$ cat src/rtl/mem_arbiter.sv
// Shared main-memory arbiter: sequences I-cache and D-cache 8-word block fills and
// D-cache write-through stores onto a single pipelined memory with a data_valid strobe.
module mem_arbiter #(
  parameter int unsigned AWIDTH = 16,
  parameter int unsigned DWIDTH = 16,
  parameter int unsigned WORDS  = 8,
  parameter int unsigned CNTW   = 4
) (
  input  logic              clk,
  input  logic              rst,
  input  logic              icache_miss,
  input  logic [AWIDTH-1:0] icache_miss_addr,
  input  logic              dcache_miss,
  input  logic [AWIDTH-1:0] dcache_miss_addr,
  input  logic              dcache_wr,
  input  logic [AWIDTH-1:0] dcache_wr_addr,
  input  logic [DWIDTH-1:0] dcache_wr_data,
  input  logic [DWIDTH-1:0] mem_data_out,
  input  logic              mem_data_valid,
  output logic [AWIDTH-1:0] mem_addr,
  output logic [DWIDTH-1:0] mem_data_in,
  output logic              mem_enable,
  output logic              mem_wr,
  output logic [AWIDTH-1:0] fill_addr,
  output logic [DWIDTH-1:0] fill_data,
  output logic              icache_data_wen,
  output logic              icache_tag_wen,
  output logic              dcache_data_wen,
  output logic              dcache_tag_wen,
  output logic              icache_busy,
  output logic              dcache_busy,
  output logic              wr_done
);

  localparam logic [CNTW-1:0]   NumWords  = CNTW'(WORDS);
  localparam logic [CNTW-1:0]   LastWord  = CNTW'(WORDS - 1);
  localparam logic [AWIDTH-1:0] BlockMask = ~AWIDTH'(2 * WORDS - 1);

  typedef enum logic [1:0] {StIdle, StFillI, StFillD, StWrite} state_e;

  state_e            state_q, state_d;
  logic [CNTW-1:0]   issue_cnt_q, issue_cnt_d;
  logic [CNTW-1:0]   ret_cnt_q, ret_cnt_d;
  logic [AWIDTH-1:0] base_q, base_d;
  logic              i_prio_q, i_prio_d;
  logic              take_ret;

  // Word index to byte offset; block offsets never exceed the cleared low bits.
  function automatic logic [AWIDTH-1:0] word_off(input logic [CNTW-1:0] n);
    return AWIDTH'({n, 1'b0});
  endfunction

  always_comb begin
    state_d         = state_q;
    issue_cnt_d     = issue_cnt_q;
    ret_cnt_d       = ret_cnt_q;
    base_d          = base_q;
    i_prio_d        = i_prio_q;
    take_ret        = 1'b0;
    mem_addr        = '0;
    mem_data_in     = '0;
    mem_enable      = 1'b0;
    mem_wr          = 1'b0;
    fill_addr       = '0;
    fill_data       = '0;
    icache_data_wen = 1'b0;
    icache_tag_wen  = 1'b0;
    dcache_data_wen = 1'b0;
    dcache_tag_wen  = 1'b0;
    icache_busy     = (state_q == StFillI);
    dcache_busy     = (state_q == StFillD);
    wr_done         = 1'b0;

    unique case (state_q)
      StIdle: begin
        issue_cnt_d = '0;
        ret_cnt_d   = '0;
        // A pending I miss that already lost once wins outright.
        if (i_prio_q && icache_miss) begin
          state_d  = StFillI;
          base_d   = icache_miss_addr & BlockMask;
          i_prio_d = 1'b0;
        end else if (dcache_miss) begin
          state_d  = StFillD;
          base_d   = dcache_miss_addr & BlockMask;
          i_prio_d = i_prio_q | icache_miss;
        end else if (dcache_wr) begin
          state_d  = StWrite;
          i_prio_d = i_prio_q | icache_miss;
        end else if (icache_miss) begin
          state_d  = StFillI;
          base_d   = icache_miss_addr & BlockMask;
          i_prio_d = 1'b0;
        end
      end

      StFillI, StFillD: begin
        if (issue_cnt_q < NumWords) begin
          mem_enable  = 1'b1;
          mem_addr    = base_q + word_off(issue_cnt_q);
          issue_cnt_d = issue_cnt_q + CNTW'(1);
        end
        take_ret = mem_data_valid && (ret_cnt_q < NumWords);
        if (take_ret) begin
          fill_addr       = base_q + word_off(ret_cnt_q);
          fill_data       = mem_data_out;
          icache_data_wen = (state_q == StFillI);
          dcache_data_wen = (state_q == StFillD);
          ret_cnt_d       = ret_cnt_q + CNTW'(1);
          if (ret_cnt_q == LastWord) begin
            icache_tag_wen = (state_q == StFillI);
            dcache_tag_wen = (state_q == StFillD);
            state_d        = StIdle;
            issue_cnt_d    = '0;
            ret_cnt_d      = '0;
          end
        end
      end

      StWrite: begin
        mem_enable  = 1'b1;
        mem_wr      = 1'b1;
        mem_addr    = dcache_wr_addr;
        mem_data_in = dcache_wr_data;
        wr_done     = 1'b1;
        state_d     = StIdle;
      end

      default: state_d = StIdle;
    endcase
  end

  always_ff @(posedge clk or negedge rst) begin
    if (!rst) begin
      state_q     <= StIdle;
      issue_cnt_q <= '0;
      ret_cnt_q   <= '0;
      base_q      <= '0;
      i_prio_q    <= 1'b0;
    end else begin
      state_q     <= state_d;
      issue_cnt_q <= issue_cnt_d;
      ret_cnt_q   <= ret_cnt_d;
      base_q      <= base_d;
      i_prio_q    <= i_prio_d;
    end
  end

endmodule

$ cat config.mk
export PLATFORM = asap7
export DESIGN_NAME = mem_arbiter
export DESIGN_NICKNAME = d
export VERILOG_FILES = /design/src/rtl/mem_arbiter.sv
export SDC_FILE = /design/constraint.sdc
export NUM_CORES = 1
export LEC_CHECK = 0
export ABC_AREA = 1
export BUFFER_PORTS_ARGS = -buffer_cell BUFx4_ASAP7_75t_R
export CAP_MARGIN = 5
export CORE_MARGIN = 1
export CORE_UTILIZATION = 46
export CORNER = BC
export DETAILED_ROUTE_END_ITERATION = 10
export PLACE_DENSITY = 0.83
export SLEW_MARGIN = 20
export SYNTH_ARGS = -nofsm -noshare
export SYNTH_HDL_FRONTEND = slang
export SYNTH_SLANG_ARGS = --single-unit
$ cat constraint.sdc
# times in ps, capacitances in fF
create_clock -name clk -period 250 [get_ports clk]
set_input_delay 50 -clock clk [delete_from_list [all_inputs] [get_ports clk]]
set_output_delay 50 -clock clk [all_outputs]
set_load 1 [all_outputs]
* Word-level counts from Yosys, hierarchy flattened
Index checks and enable logic that the tools add are counted.
** Storage, ports and cells
- Output and inout bits :: 73
- Register bits :: 27
- Logic and storage cells :: 73
- Input port bits :: 86
** Cells by class
- Multiplexer cells :: 42
- Bitwise gates (word level) :: 1
- Equality and inequality tests :: 8
- Reductions and logical operators :: 11
- Add/sub/neg operators :: 4
- Order comparisons :: 2
** Operators with widths (count)
- $mux W16 :: 10
- $add A16 B5 Y16 :: 2
- $pmux W16 S2 :: 1
- $mux W4 :: 5
- $mux W1 :: 16
- $pmux W4 S2 :: 2
- $mux W2 :: 6
- $add A4 B1 Y4 const B :: 2
- $lt A4 B4 Y1 const B :: 2
- $pmux W2 S3 :: 1
- $reduce_and A3 Y1 :: 2
- $ne A5 B5 Y1 const B :: 1
- $eq A2 B2 Y1 const B :: 2
- $eq A4 B3 Y1 const B :: 1
- $ne A2 B2 Y1 const B :: 2
- $reduce_and A2 Y1 :: 2
- $reduce_bool A4 Y1 :: 1
- $ne A3 B2 Y1 const B :: 1
- $reduce_bool A3 Y1 :: 1
- $eq A2 B1 Y1 const B :: 1
- $logic_and A1 B1 Y1 :: 2
- $logic_not A2 Y1 :: 1
- $pmux W1 S2 :: 1
- $reduce_bool A2 Y1 :: 1
- other kinds (2) :: 2

* Longest topological paths before layout
Gate-level depths: netlist of the first run.
- Word-level depth :: 5
- Gate-level depth with buffers :: 6
- Gate-level depth less buffers :: 6

* Least setup slack after synthesis of the first run
No wires, ideal clock.
- Kind :: reg-to-output
- Start point :: register state_q[0]
- End point :: output port fill_data[10]
- Data required time :: 200.0 ps
- Data arrival time :: 155.0 ps
- Setup slack :: 45.0 ps
- Cell stages (with the launch flop) :: 6
- Buffers on the path :: 1
- Cell sequence :: DFFASRHQNx1 INVx1 NAND2x1 NOR2x1 BUFx4f OA21x2
** Between the ends
- Longest elaborated chain between the ends :: 3
- Elaborated cells between the ends (all ways) :: 4
- Classes of those cells :: eq/ne: 2; mux: 1; reduce/logical: 1
** RTL lines
- start: declaration :: RTL line 41 : state_e state_q, state_d;
- start signal: assignment :: RTL line 135 : state_q <= StIdle;
- start signal: assignment :: RTL line 141 : state_q <= state_d;
- $eq A2 B1 Y1 / $eq A2 B2 Y1 (equally long branches) :: RTL line 74 : unique case (state_q)
- $reduce_or A2 Y1 * :: RTL line 74
- $mux W16 * :: RTL line 74
- end: declaration :: RTL line 25 : output logic [DWIDTH-1:0] fill_data,
Mark *: on every way between the ends. The rest lies on a longest branch, timed or not.

* Worst setup path after layout of the first run
- Start point :: register state_q[0]
- End point :: output port fill_addr[10]
** Between the ends
- Longest elaborated chain between the ends :: 3
- Elaborated cells between the ends (all ways) :: 4
- Classes of those cells :: eq/ne: 2; mux: 1; reduce/logical: 1
** RTL lines
- $eq A2 B1 Y1 / $eq A2 B2 Y1 (equally long branches) :: RTL line 74
- $reduce_or A2 Y1 * :: RTL line 74
- $mux W16 * :: RTL line 74
- end: declaration :: RTL line 24 : output logic [AWIDTH-1:0] fill_addr,
Marks and branches as above.

==> impl_metrics.toml, run 1 <==
[global_routing]
grt_overflow_total = 0
grt_pass1_wl_mm = 1.467
grt_pass1_vias = 2977
grt_max_degree = 26
grt_use_total = 0.1021

[route]
first_pass_iters = 3
drc = 0
finalWirelength_mm = 1.006
drt-m2-wl_um = 381
route.m4.wl_um = 131
m3_length_um = 462
wl_per_cell_um = 1.839
via_per_inst = 5.991
drt_iter0_markers = 79
drtAntennaViolNets = 0
vias = 3277

[floorplanning]
die_h_um = 10.47
coreArea_sq_um = 70.51
chipWidth_um = 10.47
row_count = 31
die_area_sq_um = 109.6
ios = 159
initial_core_util = 0.4677

[layout]
nets = 572
drive_gt1_frac = 0.5546
area_growth_pct = 66.49
post-route-util = 0.7787
fin_cells = 547
design_area_sq_um = 54.91
diodes = 0

[setup_path]
r2r-end = "issue_cnt_q[1]"
reg2reg_slack_ps = 55
cp.arrival_ps = 201
path_depth = 6
critPathTopFamily = "buffers and inverters"
path_class = "reg -> out"
startpoint_type = "flop"
endpoint_kind = "primary output"
cp-startpoint = "state_q[0]"
cp_max_fo = 9
critPathSlowestCell = "DFFASRHQNx1"
ff2ff_path_depth = 9
crit_end = "fill_addr[10]"
max_stage_delay_ps = 54
path_cells = "NAND2x1 > BUFx3 > NOR2x1 > BUFx6f > OA22x2 > BUFx4"
required_ps = 200
crit_buf_inv = 3
r2r_start = "state_q[1]"

[timing]
finalCritPeriodShare = 1.004
finalSetupViolCount = 10
min_period_ps = 251.0
slew_headroom = 0.8014
max_freq_mhz = 3984
worst_clock_skew_ps = 4.008
rsz0062_at_grt = "yes"
hold_viol = 0
setup_ws_ps = -1.027
holdWs_ps = 13.96
tightest_slew_ps = 63.54
setup_tns_ps = -6.114
slew_viol_final = 0

[synthesis]
yosys.area.top_type = "DFFASRHQNx1"
avgSynthCellArea_sq_um = 0.1149
synth_comb_area_leader = "simple AND/OR/NAND/NOR gates"
synth_seq_area_share = 0.2644
synth_simple_gate_area_frac = 0.3156
synth-xor-area-share = 0.009726
yosys.area_share.adder = 0
netlist_top_cells_area = "DFFASRHQNx1, NOR2x1, NAND2x1"
syn_inst = 287
synth.distinct_cells = 28
yosys_warnings = 1
yosys_register_bits = 23
synth_top_area_frac = 0.2644
synth-compound-area-share = 0.3068
syn_area_sq_um = 32.98

[power_and_ir_drop]
p_comb_frac = 0.758
sequentialPowerShare = 0.185
p_int_mw = 0.8816
switching_share = 0.4328
net-switching-power_mw = 0.6727
peakVddDrop_mv = 7.764
total_leakage_power_nw = 35.16
power_density_nw_per_um2 = 28310
p_clk_frac = 0.057

[cts]
cts_inserted_buffers = 3
cts_tree = "done"
htree_levels = 1
clk_pin_slew_ps = 32
insertion_delay_ps = 37
clock_sinks = 23
cts_root_buf = "BUFx2"
cts_hold_buf = 0
clockBufferDepth = 2

[flow_run]
cap_violations = 0

[place]
placed_cell_area_sq_um = 50.51
numPortBuffers = 149
gp_congestion = 0.5209
dp_cells = 514
dpl.hpwl_um = 768.9

[outcome]
status = "finished with violations"
violations = "setup timing"

[min_path]
hp-class = "in -> async"
-- Yosys cell counts --
library cell	count
TIELOx1	1
BUFx3	5
INVx2	1
OAI21x1	21
INVx1	41
NAND2x2	2
AOI21x1	15
AND3x1	1
AO21x1	5
AOI211x1	1
BUFx6f	1
OAI22x1	13
OA21x2	17
BUFx2	9
NOR2x1	39
TIEHIx1	1
XNOR2x2	1
AND2x2	33
OR4x1	1
OA22x2	1
OR2x2	1
NAND2x1	35
DFFASRHQNx1	23
XOR2x2	1
BUFx4f	2
AO22x1	1
NAND3x1	3
OA211x2	12
-- area by class of cell --
| class | instances | area (sq um) |
|---|---|---|
| Inverter | 42 | 1.895 |
| Multi-Input combinational cell | 203 | 21.21 |
| Tap cell | 62 | 1.808 |
| Clock buffer | 4 | 0.4520 |
| Timing Repair Buffer | 189 | 19.77 |
| Tie cell | 24 | 1.050 |
| Sequential cell | 23 | 8.719 |
| Fill cell | 346 | 15.60 |
-- worst register-to-register path: cells and delay by family, from the launching register on --
family	cells	stage delay (ps)
xor gates and xnor gates	1	27
buffers and inverters	5	76
DFF	1	47
and+or+nand+nor	3	35
-- power by group through the flow --
stage	sequential, mW	combinational [mW]	clock, mW
after floorplan	0.296	0.651	0
after global placement	0.307	0.985	0
after detailed placement	0.309	0.993	0
after CTS	0.288	1.09	0.0885
after global routing	0.291	1.22	0.0923
final	0.287	1.18	0.0889
-- worst min path at each step --
stage / from / to / slack (ps)
floorplan: rst / base_q[10] / 33
global placement: ret_cnt_q[3] / ret_cnt_q[3] / 47
detailed placement: ret_cnt_q[3] / ret_cnt_q[3] / 47
CTS: rst / ret_cnt_q[0] / 15
global route: rst / i_prio_q / 13
finish: rst / ret_cnt_q[0] / 14
-- timing repair --
item / CTS / global route
setup buffers: 9 / 15
gates resized for setup: 7 / 45
cloned: 0 / 5
pin swaps: 1 / 12
endpoints found under the setup margin: 47 / 63
-- cell usage in the layout, fill, tap and decap left out, types with 3 or more instances in the layout --
cell type	netlist	layout
NAND2x1	35	34
AOI21x1	15	15
BUFx4f	2	21
OAI22x1	13	13
NAND2x2	2	3
BUFx4	0	128
NAND3x1	3	3
AND2x2	33	33
AO21x1	5	4
BUFx6f	1	13
OA211x2	12	12
OAI21x1	21	21
INVx1	41	41
NOR2x1	39	34
BUFx2	9	3
TIEHIx1	1	23
BUFx3	5	27
OA21x2	17	17
DFFASRHQNx1	23	23
NOR2x2	0	5
-- kinds of logic (layout without fill, tap and decap cells) --
group,Yosys count,after routing
AO/OA/AOI/OAI,86,86
XOR/XNOR,2,2
buffers and inverters,59,235
flip-flops,23,23
other,2,24
AND/OR/NAND/NOR,115,115
-- metal layers --
metal,vias up,global-route usage,share of wire
M2,1700,0.2368,0.38
M4,39,0.03784,0.13
M7,-,0,0
M6,0,0,0
M1,1291,-,-
M5,0,0.02868,0.030
M3,247,0.1956,0.46
-- metrics by stage --
step / setup slack, ps / power [mW]
floorplan: 45.01 / 0.9470
global placement: 25.34 / 1.292
detailed placement: 23.31 / 1.302
CTS: 0.1698 / 1.462
global route: -8.126 / 1.608
finish: -1.027 / 1.554
-- flip-flops by register name, summed over array words and instances, names as in the netlist --
name         count
issue_cnt_q      4
state_q          2
i_prio_q         1
base_q          12
ret_cnt_q        4
Note: power is estimated with default switching activity, not from simulation.
==> inputs of run 2 (changes only) <==
Settings changed: SKIP_CTS_REPAIR_TIMING from default to 1.
==> run 2 against run 1 <==
Total power decreased by 1.4%. The flow still finishes with violations (setup timing). Fmax is 0.38% lower. Sequential power is 2% higher.
==> impl_metrics.toml, run 2 (synthesis gave the netlist of run 1 again) <==
[layout]
top_regs = "base_q (12), issue_cnt_q (4), ret_cnt_q (4)"
area_growth_pct = 64.94
top_register = "base_q"
fill_cells = 348
final_common_cell = "BUFx4"
nets = 567
drive_gt1_frac = 0.5458
design_area_sq_um = 54.40
largest_reg_flops = 12
diodes = 0
multi_input_area_sq_um = 21.10
fin_cells = 542
final_cell_mix = "BUFx4, INVx1, NOR2x1"
seqCellArea_sq_um = 8.719

[route]
drt-m2-wl_um = 374
vias = 3249
first_pass_iters = 2
via_per_inst = 5.994
m3_length_um = 442
wl_per_cell_um = 1.801
finalWirelength_um = 976
drtAntennaViolNets = 0
drt_iter0_markers = 66
drc = 0
route.m4.wl_um = 120

[min_path]
hp-class = "in -> async"

[floorplanning]
initial_core_util = 0.4677
ios = 159
die_area_sq_um = 109.6
row_count = 31
die_h_um = 10.47
chipWidth_um = 10.47
coreArea_sq_um = 70.51

[timing]
finalSetupViolCount = 6
min_period_ps = 252.0
worst_clock_skew_ps = 4.343
rsz0062_at_grt = "yes"
hold_viol = 0
slew_headroom = 0.8001
tightest_slew_ps = 63.96
finalCritPeriodShare = 1.008
holdWs_ps = 13.97
setup_ws_ps = -1.985
slew_viol_final = 0
max_freq_mhz = 3969

[setup_path]
cp.arrival_ps = 202
required_ps = 200
startpoint_type = "flop"
endpoint_kind = "primary output"
ff2ff_path_depth = 7
path_class = "reg -> out"
reg2reg_slack_ps = 62
r2r-end = "base_q[6]"
cp_max_fo = 5
r2r_start = "state_q[0]"

[place]
placed_cell_area_sq_um = 50.51
dpl.hpwl_um = 768.9
gp_congestion = 0.5209
dp_cells = 514
numPortBuffers = 149

[cts]
clk_pin_slew_ps = 31
insertion_delay_ps = 37
cts_root_buf = "BUFx2"
cts_inserted_buffers = 3
cts_tree = "done"
htree_levels = 1
clock_sinks = 23
clockBufferDepth = 2

[global_routing]
grt_pass1_vias = 2918
grt_overflow_total = 0
grt_pass1_wl_mm = 1.434
grt_max_degree = 26
grt_use_total = 0.09956

[power_and_ir_drop]
power_density_nw_per_um2 = 28180
total_leakage_power_nw = 34.20
peakVddDrop_mv = 8.210
finalPower_mw = 1.533

[flow_run]
cap_violations = 0

[outcome]
status = "finished with violations"
violations = "setup timing"
==> run 2: changes by cell type in the layout (fill, tap and decap cells not counted), sizes merged <==
cell | before | now
BUF | 193 | 188
==> run 2: layout make-up <==
type                            instances  area share
Clock buffer                            4    0.008309
Inverter                               42     0.03431
Multi-Input combinational cell        203      0.3878
Sequential cell                        23      0.1603
Tap cell                               62     0.03324
Tie cell                               24     0.01930
Timing Repair Buffer                  184      0.3567
==> run 2: worst max path at each step <==
stage / start / end / cells after the start
6_report: state_q[0] / fill_addr[6] / 7
5_1_grt: state_q[1] / fill_addr[2] / 7
4_1_cts: state_q[0] / mem_addr[7] / 6
3_5_place_dp: state_q[0] / mem_addr[7] / 6
3_3_place_gp: state_q[0] / mem_addr[6] / 6
2_1_floorplan: state_q[0] / fill_data[10] / 5
==> run 2: metrics by stage <==
step           worst slack, ps  utilization  TNS, ps
2_1_floorplan            45.01            -        0
3_3_place_gp             25.34       0.7163        0
3_5_place_dp             23.31       0.7163        0
4_1_cts                 -21.23       0.7227   -745.4
5_1_grt                 -11.67       0.7715   -187.1
6_report                -1.985       0.7715   -6.835
==> run 2: routing by layer <==
metal / part of all wire / global-route usage
M3: 0.45 / 0.1882
M2: 0.38 / 0.2328
M7: 0 / 0
M5: 0.039 / 0.02906
M6: 0 / 0
M4: 0.12 / 0.03711
==> run 2: where the power goes <==
group | total (mW) | switching, mW | internal [mW] | leakage [nW]
Clock | 0.0873 | 0.0438 | 0.0435 | 0.359
Sequential | 0.293 | 0.0783 | 0.215 | 2.57
Combinational | 1.15 | 0.539 | 0.613 | 31.3
==> run 2: critical path: stages (launching register included) <==
cell	delay (ps)
DFFASRHQNx1	53
INVx1	12
NAND2x1	10
BUFx3	18
AO21x2	23
BUFx4f	19
AOI21x1	10
BUFx4	19
==> inputs of run 3 (changes only) <==
Settings changed: RECOVER_POWER from default to 50.
==> run 3 against run 2 <==
The run still ends with setup timing unresolved. First-iteration DRC count did not move. Sequential power barely moved. Fmax barely moved. Flip-flop and latch count did not move.
==> impl_metrics.toml, run 3 (synthesis gave the netlist of run 1 again) <==
[layout]
diodes = 0
drive_gt1_frac = 0.5458
seqCellArea_sq_um = 8.719
final_cell_mix = "BUFx4, INVx1, NOR2x1"
final_common_cell = "BUFx4"
top_register = "base_q"
largest_reg_flops = 12
top_regs = "base_q (12), issue_cnt_q (4), ret_cnt_q (4)"
area_growth_pct = 64.81
fin_cells = 542
nets = 567
fill_cells = 349
multi_input_area_sq_um = 21.10
post-route-util = 0.7709

[power_and_ir_drop]
p_comb_frac = 0.752
finalPower_mw = 1.531
switching_share = 0.4317
p_int_mw = 0.8702
total_leakage_power_nw = 34.15
sequentialPowerShare = 0.191
p_clk_frac = 0.057
peakVddDrop_mv = 8.206
net-switching-power_mw = 0.6612
power_density_nw_per_um2 = 28180

[place]
dpl.hpwl_um = 768.9
dp_cells = 514
numPortBuffers = 149
gp_congestion = 0.5209

[route]
drtAntennaViolNets = 0
first_pass_iters = 2
wl_per_cell_um = 1.801
via_per_inst = 5.998
vias = 3251
finalWirelength_um = 976
drc = 0
drt_iter0_markers = 66

[timing]
rsz0062_at_grt = "yes"
max_freq_mhz = 3968
finalSetupViolCount = 6
hold_viol = 0
finalCritPeriodShare = 1.008
tightest_slew_ps = 76.16
min_period_ps = 252.0
setup_ws_ps = -1.987
worst_clock_skew_ps = 4.344
slew_headroom = 0.7620
slew_viol_final = 0

[global_routing]
use_m2 = 0.2328
grt_use_total = 0.09956
grt_pass1_wl_mm = 1.434
m3_usage = 0.1882
grt_max_degree = 26
grt_overflow_total = 0
top_usage_layer = "M2"
grt_pass1_vias = 2918
grtUsagem4 = 0.03711

[min_path]
hp-class = "in -> async"

[floorplanning]
coreArea_sq_um = 70.51
die_area_sq_um = 109.6
initial_core_util = 0.4677
die_h_um = 10.47
chipWidth_um = 10.47
row_count = 31
ios = 159

[setup_path]
startpoint_type = "flop"
required_ps = 200
path_class = "reg -> out"
cp.arrival_ps = 202
endpoint_kind = "primary output"
reg2reg_slack_ps = 57
cp_max_fo = 5

[cts]
insertion_delay_ps = 37
cts_inserted_buffers = 3
cts_tree = "done"
htree_levels = 1
clock_sinks = 23
clockBufferDepth = 2
cts_root_buf = "BUFx2"
clk_pin_slew_ps = 31

[outcome]
violations = "setup timing"
status = "finished with violations"

[flow_run]
cap_violations = 0
-- run 3: changes by cell type in the layout (fill, tap and decap cells not counted) --
cell	before	now
BUFx2	3	5
BUFx3	21	20
BUFx4	125	124
-- run 3: worst paths after layout --
check,cells past startpoint,start,end
hold reg to reg,1,ret_cnt_q[0],ret_cnt_q[0]
hold / removal,1,rst,i_prio_q
min in group clk,4,icache_miss_addr[9],base_q[9]
max in group asynchronous,1,rst,base_q[13]
setup reg to reg,6,i_prio_q,base_q[6]
setup / recovery,7,state_q[0],fill_addr[6]
-- run 3: power by group through the flow --
| stage | registers, mW | clock network, mW | logic, mW |
|---|---|---|---|
| 2_1_floorplan | 0.296 | 0 | 0.651 |
| 3_3_place_gp | 0.307 | 0 | 0.985 |
| 3_5_place_dp | 0.309 | 0 | 0.993 |
| 4_1_cts | 0.305 | 0.0885 | 0.996 |
| 5_1_grt | 0.298 | 0.0922 | 1.20 |
| 6_report | 0.293 | 0.0873 | 1.15 |
-- run 3: cell type report --
class | count | area share
tie | 24 | 0.01931
tap | 62 | 0.03326
sequential | 23 | 0.1604
multi-input combinational | 203 | 0.3881
clock buffer | 4 | 0.008315
inverter | 42 | 0.03433
timing repair buffer | 184 | 0.3562
-- run 3: through the flow --
step                setup WS [ps]  setup TNS (ps)  area, sq um  hold slack (ps)
floorplan                   45.01               0        33.94            33.10
global placement            25.34               0        50.51            47.26
detailed placement          23.31               0        50.51            46.89
CTS                        -21.23          -745.4        50.96            14.59
global route               -11.67          -187.1        54.35            17.94
finish                     -1.987          -6.948        54.35            17.10
-- run 3: worst max-delay path: stages, from the launching register on --
cell and delay (ps):
DFFASRHQNx1 53, INVx1 12, NAND2x1 10, BUFx3 18, AO21x2 23, BUFx4f 19, AOI21x1 10, BUFx4 19
-- run 3: per-layer routing --
metal,share of wire,up-vias,wire [um]
M3,0.45,237,442
M1,-,1281,-
M7,0,-,0
M5,0.039,0,38
M2,0.38,1693,375
M6,0,0,0
M4,0.12,40,120
